**src/rtl/mxpl_pkg.sv**
```systemverilog
// Shared widths and FSM state type for the max-pool feeder and the pooling subunit.
package mxpl_pkg;
  localparam int DATAW  = 20;
  localparam int ADDRW  = 12;
  localparam int IMG_W  = 64;
  localparam int OUT_AW = 10;

  typedef enum logic [2:0] {
    IDLE,
    READ,
    DRAIN,
    WAIT,
    WRITE,
    FIN
  } state_t;
endpackage

```
**src/rtl/mxpl_addr_gen.sv**
```systemverilog
// Maps a pooled-window index and a 2x2 element index onto a conv-buffer address.
module mxpl_addr_gen #(
  parameter int ADDRW  = mxpl_pkg::ADDRW,
  parameter int IMG_W  = mxpl_pkg::IMG_W,
  parameter int OUT_AW = mxpl_pkg::OUT_AW
) (
  input  logic [OUT_AW-1:0] i_w,
  input  logic [1:0]        i_elem,
  output logic [ADDRW-1:0]  o_mem_addr
);
  localparam int PC_W = OUT_AW / 2;

  logic [ADDRW-1:0] w_base;
  logic [ADDRW-1:0] w_off;

  // Top-left pixel of the window: row 2*pr, column 2*pc.
  assign w_base     = ADDRW'({i_w[OUT_AW-1:PC_W], 1'b0, i_w[PC_W-1:0], 1'b0});
  assign w_off      = (i_elem[1] ? ADDRW'(IMG_W) : '0) + ADDRW'(i_elem[0]);
  assign o_mem_addr = w_base + w_off;
endmodule

```
**src/rtl/mxpl_feed.sv**
```systemverilog
// Walks a 64x64 conv map in 2x2 windows, streams each window to the pooling
// subunit and writes the returned maximum into the 32x32 pooled buffer.
module mxpl_feed #(
  parameter int DATAW  = mxpl_pkg::DATAW,
  parameter int ADDRW  = mxpl_pkg::ADDRW,
  parameter int IMG_W  = mxpl_pkg::IMG_W,
  parameter int OUT_AW = mxpl_pkg::OUT_AW
) (
  input  logic              clk,
  input  logic              reset,
  input  logic              start,
  output logic              busy,
  output logic              done,
  output logic              mem_rd,
  output logic [ADDRW-1:0]  mem_addr,
  input  logic [DATAW-1:0]  mem_data,
  output logic [DATAW-1:0]  data,
  output logic              convDone,
  input  logic              mxplDone,
  input  logic [DATAW-1:0]  result,
  output logic              wr_en,
  output logic [OUT_AW-1:0] wr_addr,
  output logic [DATAW-1:0]  wr_data
);
  import mxpl_pkg::*;

  state_t            r_state;
  state_t            w_state_next;
  logic [OUT_AW-1:0] r_w;
  logic [1:0]        r_elem;
  logic              r_rd_d1;
  logic              r_conv_done;
  logic [DATAW-1:0]  r_data;
  logic [OUT_AW-1:0] r_wr_addr;
  logic [DATAW-1:0]  r_wr_data;

  logic              w_mem_rd;
  logic              w_wr_en;
  logic              w_done;
  logic              w_busy;
  logic              w_last_win;
  logic [ADDRW-1:0]  w_rd_addr;

  assign w_last_win = &r_w;

  mxpl_addr_gen #(
    .ADDRW  (ADDRW),
    .IMG_W  (IMG_W),
    .OUT_AW (OUT_AW)
  ) u_addr_gen (
    .i_w        (r_w),
    .i_elem     (r_elem),
    .o_mem_addr (w_rd_addr)
  );

  always_comb begin
    w_state_next = r_state;
    w_mem_rd     = 1'b0;
    w_wr_en      = 1'b0;
    w_done       = 1'b0;
    w_busy       = 1'b1;
    case (r_state)
      IDLE: begin
        w_busy = 1'b0;
        if (start) w_state_next = READ;
      end
      READ: begin
        w_mem_rd = 1'b1;
        if (r_elem == 2'd3) w_state_next = DRAIN;
      end
      // Leave once the last operand is on data: convDone high, nothing left in flight.
      DRAIN: begin
        if (r_conv_done && !r_rd_d1) w_state_next = WAIT;
      end
      WAIT: begin
        if (mxplDone) w_state_next = WRITE;
      end
      WRITE: begin
        w_wr_en      = 1'b1;
        w_state_next = w_last_win ? FIN : READ;
      end
      FIN: begin
        w_done       = 1'b1;
        w_busy       = 1'b0;
        w_state_next = IDLE;
      end
      default: begin
        w_busy       = 1'b0;
        w_state_next = IDLE;
      end
    endcase
  end

  always_ff @(posedge clk or negedge reset) begin
    if (!reset) begin
      r_state     <= IDLE;
      r_w         <= '0;
      r_elem      <= '0;
      r_rd_d1     <= 1'b0;
      r_conv_done <= 1'b0;
      r_data      <= '0;
      r_wr_addr   <= '0;
      r_wr_data   <= '0;
    end else begin
      r_state     <= w_state_next;
      // Read data arrives one cycle after mem_rd and is registered one cycle later.
      r_rd_d1     <= w_mem_rd;
      r_conv_done <= r_rd_d1;
      if (r_rd_d1) r_data <= mem_data;
      case (r_state)
        IDLE: begin
          if (start) begin
            r_w    <= '0;
            r_elem <= '0;
          end
        end
        READ: r_elem <= r_elem + 2'd1;
        WAIT: begin
          if (mxplDone) begin
            r_wr_data <= result;
            r_wr_addr <= r_w;
          end
        end
        WRITE: begin
          if (!w_last_win) r_w <= r_w + OUT_AW'(1);
        end
        default: ;
      endcase
    end
  end

  assign busy     = w_busy;
  assign done     = w_done;
  assign mem_rd   = w_mem_rd;
  assign mem_addr = w_mem_rd ? w_rd_addr : '0;
  assign data     = r_data;
  assign convDone = r_conv_done;
  assign wr_en    = w_wr_en;
  assign wr_addr  = r_wr_addr;
  assign wr_data  = r_wr_data;
endmodule

```
**config.mk**
```make
export PLATFORM = asap7
export DESIGN_NAME = mxpl_feed
export DESIGN_NICKNAME = d
export VERILOG_FILES = /design/src/rtl/mxpl_pkg.sv /design/src/rtl/mxpl_addr_gen.sv /design/src/rtl/mxpl_feed.sv
export SDC_FILE = /design/constraint.sdc
export NUM_CORES = 1
export LEC_CHECK = 0
export ABC_AREA = 1
export BUFFER_PORTS_ARGS = -buffer_cell BUFx4_ASAP7_75t_R
export CAP_MARGIN = 20
export CELL_PAD_IN_SITES_DETAIL_PLACEMENT = 1
export CELL_PAD_IN_SITES_GLOBAL_PLACEMENT = 1
export CORE_MARGIN = 1
export CORE_UTILIZATION = 41
export CORNER = TC
export DETAILED_ROUTE_END_ITERATION = 10
export PLACE_DENSITY_LB_ADDON = 0.1
export SETUP_SLACK_MARGIN = 30.0
export SKIP_LAST_GASP = 1
export SLEW_MARGIN = 5
export SYNTH_ARGS = -nofsm -noshare
export SYNTH_HDL_FRONTEND = slang
export SYNTH_SLANG_ARGS = --single-unit
```
**constraint.sdc**
```tcl
# times in ps, capacitances in fF
create_clock -name clk -period 311 [get_ports clk]
set_clock_uncertainty 10 [all_clocks]
set_input_delay 93.3 -clock clk [delete_from_list [all_inputs] [get_ports clk]]
set_output_delay 93.3 -clock clk [all_outputs]
set_load 5 [all_outputs]
```
* Word-level counts from Yosys, hierarchy flattened
Cells that the tools add are included.
** Word-level totals
- Word-level logic and storage cells :: 51
- Output and inout port bits :: 67
- Bits of input ports :: 44
- Register bits :: 67
** Cells by class
- Add/subtract/negate cells :: 4
- Reduce and logical (&&, ||, !) cells :: 11
- Muxes and demuxes :: 17
- Equality and inequality tests :: 11
** Operators by type and width (number)
- 10-bit 2-to-1 mux :: 2
- 10-bit case mux with 2 select lines :: 1
- 3-bit 2-to-1 mux :: 5
- 3-bit case mux with 5 select lines :: 1
- 12-bit by 1-bit adder with 12-bit output :: 1
- 12-bit adder :: 1
- 12-bit 2-to-1 mux :: 1
- 10-bit by 1-bit adder with 10-bit output (second input constant) :: 1
- 2-bit != test (second input constant) :: 5
- 10-bit AND reduction :: 1
- 7-bit 2-to-1 mux :: 1
- 3-bit by 2-bit equality test with 1-bit output (second input constant) :: 2
- 3-bit equality test (second input constant) :: 2
- 1-bit 2-to-1 mux :: 4
- 2-bit case mux with 2 select lines :: 1
- 2-bit AND reduction :: 2
- 4-bit AND reduction :: 1
- 2-bit nonzero test :: 2
- 4-bit OR reduction :: 1
- 3-bit by 1-bit equality test with 1-bit output (second input constant) :: 1
- 3-bit zero test :: 1
- 3-bit AND reduction :: 1
- 2-bit by 1-bit adder with 2-bit output (second input constant) :: 1
- 2-bit equality test (second input constant) :: 1
- other kinds (3) :: 3

* Longest topological paths before layout
Gate-level depths: netlist of the first run.
- Word-level depth :: 4
- Depth in mapped cells :: 8
- Depth with buffers taken out :: 8

* Modules after synthesis
A second synthesis of the first run with hierarchy kept.
** Unflattened totals
- Cells, all modules :: 366
- Area, all modules :: 49.718 um^2
** By module, submodules not included
- mxpl_feed :: area an instance 48.843 um^2, cells each 354, seq. area each 25.398 um^2, instances 1
- mxpl_addr_gen :: area an instance 0.875 um^2, cells each 12, seq. area each 0.000 um^2, instances 1

* Worst setup path before layout of the first run
No wires, ideal clock.
- Kind :: reg-to-output
- Start :: reg r_state[0]
- End :: out busy
- Cell stages (with the launch flop) :: 5
- Buffers on the path :: 0
- Data required time :: 207.7 ps
- Arrival time :: 226.4 ps
- Path slack :: -18.8 ps
- Path through :: DFFASRHQNx1 INVx1 NAND3x1 INVx1 OR3x1
** On the way
- Longest elaborated chain between the ends :: 3
- Elaborated cells between the ends (all ways) :: 6
- Classes of those cells :: eq/ne (4); mux (1); reduce/logical (1)
** Ends and longest elaborated chain
- start: declaration :: line mxpl_feed.sv:27 : state_t r_state;
- start signal: assignment :: line mxpl_feed.sv:105 : r_state <= w_state_next;
- 3-bit equality test, or another cell as far along :: line mxpl_feed.sv:62 : case (r_state)
- 4-bit OR reduction (no source line) (*)
- 1-bit 2-to-1 mux (*) :: line mxpl_feed.sv:62
- end: declaration :: line mxpl_feed.sv:12 : output logic busy,
Mark *: on every way between the ends. The rest lies on a longest branch, timed or not.

* Final worst setup path of the first run
- Start :: reg r_state[1]
- End :: out busy
The elaborated chain is that of the path after synthesis.

==> run summary, run 1 <==
Maximum net fanout on the critical path: 6
Most Crowded Layer GR: M2
CP Capture Point: busy
Synth warnings: 1
Routed Wire Length: 1130 microns
Max-slew violations: 0
Die W: 12.9 microns
Max Cap Violations: 0
M2 Routed Length: 398 microns
Hold-fix buffers, CTS: 0
Gate Count Post-Synth: 359
Clock slew at reported path FFs: 20 ps
Fillcell total: 891
Buffer depth of the longest clock path: 2
WL M3: 560 microns
Min-Delay Path Class: in -> async
Layout cell share with drive strength beyond 1: 35.8%
DIE AREA: 166 sq um
GRT M3 Usage: 17.4%
Mean routed wirelength per cell: 1.73 microns
Leak Pwr: 58.3 nW
# H-tree levels: 3
Area of the core: 117 sq um
Unrepaired setup endpoints after global routing: yes
Setup Viol. Count Final: 16
Post-DP Area: 65.2 sq um
Clock Latency Late Sink: 61 ps
DR pass1 iterations: 3
Syn Area/Cell: 0.136 sq um
Critical-path top delay cell: DFFASRHQNx1
Post-synthesis cell type count: 21
Largest cells by area after synthesis: DFFASRHQNx1 (52%), NOR2x1 (11%), AO21x1 (10%)
Setup CP Type: reg -> out
Setup slack, reg-to-reg: 36 ps
DP Worst Slack: 9.73 ps
Failing checks: negative setup slack
GPL Wtd Cong: 0.530
Top cell type's share of synthesized area: 52.1%
Row count: 40
Final Total Pwr: 1.49 mW
Fin area: 71.5 sq um
M4 wire length: 106 microns
CP bufs+invs: 3
Clock Tree Root: BUFx4
Fin crit period: 346 ps
VDD IR max: 11700 uV
Crit path launch type: flop
Drt drc: 0
CP Capture Type: output pin
Post-route ant nets: 0
M2 usage: 18.7%
Gr usage total: 8.60%
Fin crit share: 111%
Vias in the first global route: 3741
Vias/cell: 5.78
Grt total ovfl: 0
Starting Density: 41.6%
Io pins: 111
Nets: 616
Critical path cell sequence: BUFx6f, NAND3x2, INVx3, OR3x2, BUFx6f
Seq/Total Area, Yosys: 52.1%
Initial DRC Count: 118
CP required: 208 ps
Post-DP HPWL: 815 microns
Chip Height: 12.9 microns
Global-route track usage on M4: 2.89%
Leading area contributor after synthesis: DFFASRHQNx1
Area growth syn-to-layout: 46.8%
CP top delay family: flip-flops
Top cell by count, worst path: BUFx6f
WP data arrival: 242 ps
Largest stage delay, worst path: 62 ps
Largest net degree at the start of global routing: 68
Hold Violations, Final: 0
DR vias: 3793
Status: complete, but fails checks
# port buffers: 110
Final worst-path setup slack: -34.6 ps
Worst-Margin Slew: 197 ps
First-pass GRT wire length: 1820 microns
TritonCTS clock tree: built
Stages on worst setup path: 5
CTS buffer count: 9
Final Core Density: 61.0%
CP startpoint: r_state[1]
#FFs+latches synth: 67
N_diodes: 0
Crit Reg-Reg Endpoint: r_w[5]
Pwr/cell area: 20900 nW/um^2
Cells on worst reg2reg path: 10
Clk sink count: 67
Max_slew headroom: 38.3%
Fmax: 2.89 GHz
Synthesized area: 48.7 sq um
Worst reg2reg path startpoint: r_state[0]
## synth_stat cells
library cell	instances
BUFx6f	3
DFFASRHQNx1	67
INVx1	69
BUFx2	12
INVx2	3
NOR2x2	2
AOI21x1	2
OA21x2	2
AND3x1	24
OAI21x1	7
NAND2x1	28
TIEHIx1	1
BUFx4f	1
AO21x1	56
NOR2x1	62
AND2x2	6
BUFx3	3
OA211x2	1
NAND3x1	3
NAND2x2	4
OR3x1	3
## placed cells by master, fill, tap and decap left out, types with 2 or more instances in the layout
cell type / netlist / routed
DFFASRHQNx1: 67 / 67
AND3x4: 0 / 2
OAI21x1: 7 / 7
BUFx8: 0 / 2
BUFx4f: 1 / 7
NAND3x1: 3 / 2
BUFx6f: 3 / 25
NAND2x1: 28 / 28
OA21x2: 2 / 2
NAND2x2: 4 / 4
AND3x1: 24 / 22
AOI21x1: 2 / 2
BUFx2: 12 / 2
AO21x1: 56 / 56
NOR2x1: 62 / 52
TIEHIx1: 1 / 67
INVx1: 69 / 65
AND2x2: 6 / 6
INVx3: 0 / 2
INVx2: 3 / 5
NOR2x2: 2 / 12
OR3x1: 3 / 2
BUFx3: 3 / 36
BUFx4: 0 / 96
## registers in the layout, summed over array words and instances, names as in the netlist
name,flops
data,20
r_w,10
r_rd_d1,1
r_elem,2
r_state,3
convDone,1
wr_data,20
wr_addr,10
## cell type report
cell class	instances	area, sq um	share of cell area [%]
well taps	80	2.33	3.26
inverters	72	3.30	4.61
multi-input cells	200	19.3	27.1
tie cells	67	2.93	4.10
clock inverters	1	0.0729	0.102
repair buffers	155	16.5	23.1
flip-flops and latches	67	25.4	35.5
clock buffers	14	1.62	2.26
## kinds of logic (layout without fill, tap and decap cells)
logic type,count (synthesis),after routing,share of synthesized area [%]
other cells,1,67,0.0898
compound gates,68,68,12.9
buf+inv,91,242,10.0
flops,67,67,52.1
simple gates,132,132,24.9
## worst min-delay path by stage
stage | from | end | slack, ps | depth (start not counted)
floorplan | reset | convDone | 62 | 0
global route | mem_data[18] | data[18] | 41 | 2
global placement | wr_data[4] | wr_data[4] | 60 | 2
CTS | mem_data[18] | data[18] | 44 | 2
detailed placement | wr_data[7] | wr_data[7] | 60 | 2
finish | reset | data[7] | 35 | 1
## what timing repair did
action,4_1_cts,5_1_grt
gates cloned,1,0
gates resized for setup,48,19
pin swaps,1,0
setup endpoints to repair,47,77
setup buffers,11,17
## metal layers
layer  up-vias  part of all wire [%]
M7           -                     0
M6           0                     0
M5           2                   6.0
M4          79                   9.3
M3         215                    49
M2        2053                    35
M1        1444                     -
## where the power goes
part           switching [mW]  total [mW]  internal (mW)
combinational           0.487       0.891          0.404
clock                  0.0861       0.180         0.0942
sequential             0.0508       0.420          0.369
total                   0.624        1.49          0.867
## per-stage QoR
stage | hold WS, ps | setup TNS [ps] | instances
6_report | 34.6 | -455 | 656
5_1_grt | 41.5 | -645 | 656
4_1_cts | 44.0 | -466 | 639
3_5_place_dp | 59.9 | 0 | 612
3_3_place_gp | 59.6 | 0 | 612
2_1_floorplan | 62.1 | 0 | 425
Note: power is estimated with default switching activity, not from simulation.
==> inputs of run 2 (changes only) <==
- clock period: 311 -> 365 ps (I/O delays scaled with it)
==> run 2 against run 1 <==
The flow still finishes with violations (negative setup slack); final area fell by 3.1%; sequential power fell by 14%; routed wire length fell by 3.7%; global-route usage fell by 0.22 points.
==> run summary, run 2 (synthesis results as in run 1) <==
Area of the core: 117 sq um (unchanged)
VDD IR max: 9270 uV (-21%)
Critical path cell sequence: BUFx3, NAND3x2, BUFx6f, NOR2x1, BUFx6f
Maximum net fanout on the critical path: 5 (-1)
Fmax: 2.71 GHz
Top cell by count, worst path: BUFx6f
Fin crit period: 368 ps
DIE AREA: 166 sq um (unchanged)
WP data arrival: 249 ps (+7 ps)
Setup slack, reg-to-reg: 75 ps (+38 ps)
Pwr/cell area: 17900 nW/um^2 (-14%)
# H-tree levels: 3 (unchanged)
Critical-path top delay cell: DFFASRHQNx1
Initial DRC Count: 97 (-18%)
Hold Violations, Final: 0 (unchanged)
Mean routed wirelength per cell: 1.72 microns (-0.36%)
DP Worst Slack: 25.9 ps (+16.2 ps)
Fin area: 69.3 sq um (-3.1%)
Fin crit share: 101%
Crit path launch type: flop
CP Capture Type: output pin
First-pass GRT wire length: 1790 microns (-1.9%)
Leak Pwr: 54.6 nW (-6.3%)
CP Capture Point: mem_addr[2]
Most frequent cells in the layout: BUFx4 (103), INVx1 (67), DFFASRHQNx1 (67), TIEHIx1 (67), AO21x1 (56)
Setup_tns: -16.6 ps (+438 ps)
TritonCTS clock tree: built
CP bufs+invs: 3 (unchanged)
Setup CP Type: reg -> out
Starting Density: 41.6% (unchanged)
Post-DP HPWL: 804 microns (-1.4%)
Max Cap Violations: 0 (unchanged)
CTS buffer count: 9 (unchanged)
# port buffers: 110 (unchanged)
Worst reg2reg path startpoint: r_w[1]
Final worst-path setup slack: -3.45 ps (+31.1 ps)
Cells on worst reg2reg path: 7 (-3)
DR vias: 3625 (-4.4%)
Setup Viol. Count Final: 7 (-9)
Failing checks: negative setup slack
Grt total ovfl: 0 (unchanged)
Routed Wire Length: 1090 microns (-3.7%)
Die W: 12.9 microns (unchanged)
Io pins: 111 (unchanged)
Largest stage delay, worst path: 66 ps (+4 ps)
Nets: 593 (-3.7%)
Crit Reg-Reg Endpoint: r_w[4]
DR pass1 iterations: 2 (-1)
Drt drc: 0 (unchanged)
Clock Latency Late Sink: 62 ps (about the same)
Layout cell share with drive strength beyond 1: 32.3% (-3.5 points)
Row count: 40 (unchanged)
Max-slew violations: 0 (unchanged)
Unrepaired setup endpoints after global routing: yes
Vias/cell: 5.72 (-1.1%)
Status: complete, but fails checks
N_diodes: 0 (unchanged)
Clock Tree Root: BUFx4
Vias in the first global route: 3702 (-1.0%)
CP startpoint: r_state[2]
Most common cell after layout, fill and taps aside: BUFx4
CP required: 246 ps (+38 ps)
Worst-Margin Slew: 173 ps (-24.4 ps)
Post-DP Area: 64.4 sq um (-1.3%)
Largest net degree at the start of global routing: 68 (unchanged)
Stages on worst setup path: 5 (unchanged)
Clock slew at reported path FFs: 22 ps (+2 ps)
Min-Delay Path Class: reg -> reg
CP top delay family: buffers and inverters
GPL Wtd Cong: 0.526 (-0.77%)
Gr usage total: 8.38% (-0.22 points)
Max_slew headroom: 45.9% (+7.6 points)
Buffer depth of the longest clock path: 2 (unchanged)
Chip Height: 12.9 microns (unchanged)
Area growth syn-to-layout: 42.3%
Clk sink count: 67 (unchanged)
Post-route ant nets: 0 (unchanged)
run 2: changes by cell type in the layout (fill, tap and decap cells not counted), moves of 2 or more:
cell / previous run / this run
BUFx3: 36 / 18
BUFx4: 96 / 103
BUFx4f: 7 / 0
BUFx6f: 25 / 19
BUFx10: 1 / 3
BUFx2: 2 / 0
INVx1: 65 / 67
run 2: power by group:
| group | internal, mW | switching [mW] |
|---|---|---|
| logic | 0.306 | 0.394 |
| registers | 0.314 | 0.0488 |
| clock network | 0.0988 | 0.0774 |
| total | 0.719 | 0.520 |
run 2: timing repair:
| item | 4_1_cts | 5_1_grt |
|---|---|---|
| hold buffers | 0 | 0 |
| endpoints found under the hold margin | 0 | 0 |
| gates resized for setup | 55 | 1 |
| setup endpoints to repair | 16 | 16 |
| gates cloned | 1 | 0 |
| pin swaps | 2 | 0 |
| setup buffers | 8 | 3 |
run 2: how the worst min path moves through the flow:
stage,end,depth (start not counted),start
2_1_floorplan,r_w[0],2,r_w[0]
3_3_place_gp,wr_data[6],2,wr_data[6]
3_5_place_dp,wr_data[4],2,wr_data[4]
4_1_cts,wr_data[4],2,wr_data[4]
5_1_grt,data[13],2,mem_data[13]
6_report,wr_addr[6],2,wr_addr[6]
run 2: tightest hold or removal path, delay by kind of cell (launching register included):
family	cells	cell delay (ps)
AO/OA/AOI/OAI	1	21
buffers and inverters	1	10
flip-flops	1	54
run 2: final cells by class:
type | count | area (sq um)
fill | 892 | 47.9
sequential | 67 | 25.4
multi-input combinational | 200 | 19.2
timing repair buffer | 132 | 14.2
inverter | 72 | 3.25
tie | 67 | 2.93
tap | 80 | 2.33
clock buffer | 14 | 1.88
clock inverter | 2 | 0.146
run 2: per-layer routing:
metal	vias up	wire length, microns	share of wire, %	GRT usage, %
M6	0	0	0	0
M1	1399	-	-	-
M5	2	61	5.6	3.35
M2	1957	395	36	18.3
M4	78	98	9.0	2.79
M3	189	536	49	16.9
M7	-	0	0	0
run 2: metrics by stage:
stage               hold slack (ps)  cells  power, mW  util [%]
global route                   57.5    634       1.29      59.1
CTS                            59.7    631       1.24      58.8
global placement               59.7    606       1.00      54.9
finish                         59.1    634       1.24      59.1
detailed placement             59.6    606       1.01      54.9
floorplan                      61.5    425      0.806         -
==> inputs of run 3 (changes only) <==
==> constraint.sdc (replaced) <==
# times in ps, capacitances in fF
create_clock -name clk -period 365 [get_ports clk]
set_clock_uncertainty 10 [all_clocks]
set_input_delay 18.25 -clock clk [delete_from_list [all_inputs] [get_ports clk]]
set_output_delay 18.25 -clock clk [all_outputs]
set_load 5 [all_outputs]
==> run 3 against run 2 <==
The flow now finishes without violations; register-to-register slack lost 27 ps; cell count grew 8.5%; non-clock buffer count grew 54; final area grew 2.6%; first-iteration DRC count grew 20%; global-route usage is essentially flat; routed wire length grew 3.9%; setup slack gained 51 ps; largest power group unchanged.
==> run summary, run 3 (synthesis results as in run 1) <==
Status: finished, final reports clean
TritonCTS clock tree: built
Min-Delay Path Class: in -> async
Clock Tree Root: BUFx4
Die W: 12.9 microns (unchanged)
# port buffers: 110 (unchanged)
First-pass GRT wire length: 1790 microns (+0.39%)
Mean routed wirelength per cell: 1.65 microns (-4.2%)
Setup Viol. Count Final: 0 (-7)
Grt total ovfl: 0 (unchanged)
Vias in the first global route: 3799 (+2.6%)
CP Capture Type: flop
Maximum net fanout on the critical path: 26 (+21)
Fillcell total: 941 (+5.5%)
Area growth syn-to-layout: 45.9%
Largest net degree at the start of global routing: 68 (unchanged)
Placed insts: 602 (-0.66%)
Post-route ant nets: 0 (unchanged)
Clock Latency Late Sink: 62 ps (about the same)
Max Cap Violations: 0 (unchanged)
DIE AREA: 166 sq um (unchanged)
# H-tree levels: 3 (unchanged)
Setup_tns: 0 ps (+16.6 ps)
Vias/cell: 5.63 (-1.6%)
FF/Latch Area: 25.4 sq um (unchanged)
Combinational share of power: 54.8% (-1.7 points)
Clock slew at reported path FFs: 22 ps (about the same)
Pwr/cell area: 16500 nW/um^2 (-8.0%)
Chip Height: 12.9 microns (unchanged)
Crit path launch type: flop
Fin crit share: 87.0% (-14 points)
N_diodes: 0 (unchanged)
Nets: 647 (+9.1%)
Leak Pwr: 53.0 nW (-2.9%)
Most frequent cells in the layout: BUFx4 (119), INVx1 (68), BUFx2 (68)
Most common cell after layout, fill and taps aside: BUFx4
Max_slew headroom: 57.9% (+12 points)
GPL Wtd Cong: 0.516 (-1.9%)
Fmax: 3.15 GHz (+16%)
Hold Violations, Final: 0 (unchanged)
Layout cell share with drive strength beyond 1: 36.3% (+4.0 points)
Drt drc: 0 (unchanged)
Psw: 0.500 mW (-3.9%)
Clock power share: 13.7% (-0.5 points)
Unrepaired setup endpoints after global routing: no
Sw Share: 42.7% (+0.75 points)
Io pins: 111 (unchanged)
Max-slew violations: 0 (unchanged)
Buffer depth of the longest clock path: 2 (unchanged)
DR vias: 3871 (+6.8%)
VDD IR max: 9130 uV (-1.4%)
Fin crit period: 317 ps (-51.0 ps)
Starting Density: 41.6% (unchanged)
Non-Filler Instances: 688 (+8.5%)
Initial DRC Count: 116 (+20%)
Gr usage total: 8.43% (+0.048 points)
Area of the core: 117 sq um (unchanged)
Clk sink count: 67 (unchanged)
CP required: 411 ps (+166 ps)
Pint: 0.671 mW (-6.8%)
DR pass1 iterations: 4 (+2)
Multi-input gate area: 18.4 sq um (-4.0%)
WP data arrival: 364 ps (+115 ps)
Routed Wire Length: 1140 microns (+3.9%)
Worst-Margin Slew: 135 ps (-38.1 ps)
Row count: 40 (unchanged)
Sequential Power Share: 31.5% (+2.2 points)
Post-DP HPWL: 784 microns (-2.5%)
CTS buffer count: 9 (unchanged)
Setup CP Type: reg -> reg
==> run 3: final cells by class <==
| type | count | share of cell area [%] |
|---|---|---|
| multi-input combinational | 200 | 25.9 |
| timing repair buffer | 186 | 24.0 |
| tie | 67 | 4.12 |
| sequential | 67 | 35.7 |
| tap | 80 | 3.28 |
| clock inverter | 3 | 0.308 |
| clock buffer | 13 | 2.21 |
| inverter | 72 | 4.51 |
==> run 3: per-layer routing <==
layer	track usage [%]	wire, microns	vias to the layer above
M3	16.8	564	222
M4	2.65	104	78
M7	0	0	-
M1	-	-	1508
M6	0	0	0
M2	18.4	404	2063
M5	3.73	60	0
==> run 3: metrics by stage <==
step / power (mW) / utilization, % / hold slack, ps / setup slack, ps / instance area, sq um
3_3_place_gp: 0.992 / 54.6 / 39.4 / 64.8 / 64.0
2_1_floorplan: 0.805 / - / -12.9 / 103 / 51.6
3_5_place_dp: 0.999 / 54.6 / 39.8 / 55.7 / 64.0
6_report: 1.17 / 60.6 / 2.28 / 47.6 / 71.1
5_1_grt: 1.21 / 60.6 / 0.144 / 35.7 / 71.1
4_1_cts: 1.17 / 60.2 / 0.321 / 31.7 / 70.5
==> run 3: path summary, 6_finish.rpt <==
| check | start | endpoint | slack (ps) | cells past startpoint |
|---|---|---|---|---|
| worst max register to register | r_state[2] | wr_addr[2] | 48 | 8 |
| worst max-delay path | r_state[2] | wr_addr[2] | 48 | 8 |
| min in group clk | result[14] | wr_data[14] | 4 | 4 |
| worst min-delay path | reset | data[5] | 2 | 4 |
| worst min register to register | wr_addr[9] | wr_addr[9] | 60 | 2 |
| max in group asynchronous | reset | wr_addr[8] | 299 | 4 |
==> run 3: power by group through the flow <==
stage          Clock [mW]  Combinational, mW  Sequential, mW
4_1_cts             0.163              0.639           0.369
2_1_floorplan           0              0.440           0.365
3_3_place_gp            0              0.620           0.372
6_report            0.160              0.641           0.369
5_1_grt             0.169              0.670           0.375
3_5_place_dp            0              0.625           0.375
==> run 3: timing repair <==
item | 4_1_cts | 5_1_grt
setup buffers | 0 | 2
hold endpoints to repair | 107 | 5
endpoints found under the setup margin | 0 | 11
hold buffers | 63 | 5
==> run 3: critical path, cell delays in order (launching register included) <==
cell and delay, ps:
DFFASRHQNx1 79, INVx2 24, NOR2x1 22, NAND2x1 26, INVx1 21, NAND2x2 36
BUFx6f 38, NOR2x1 17, AO21x1 25
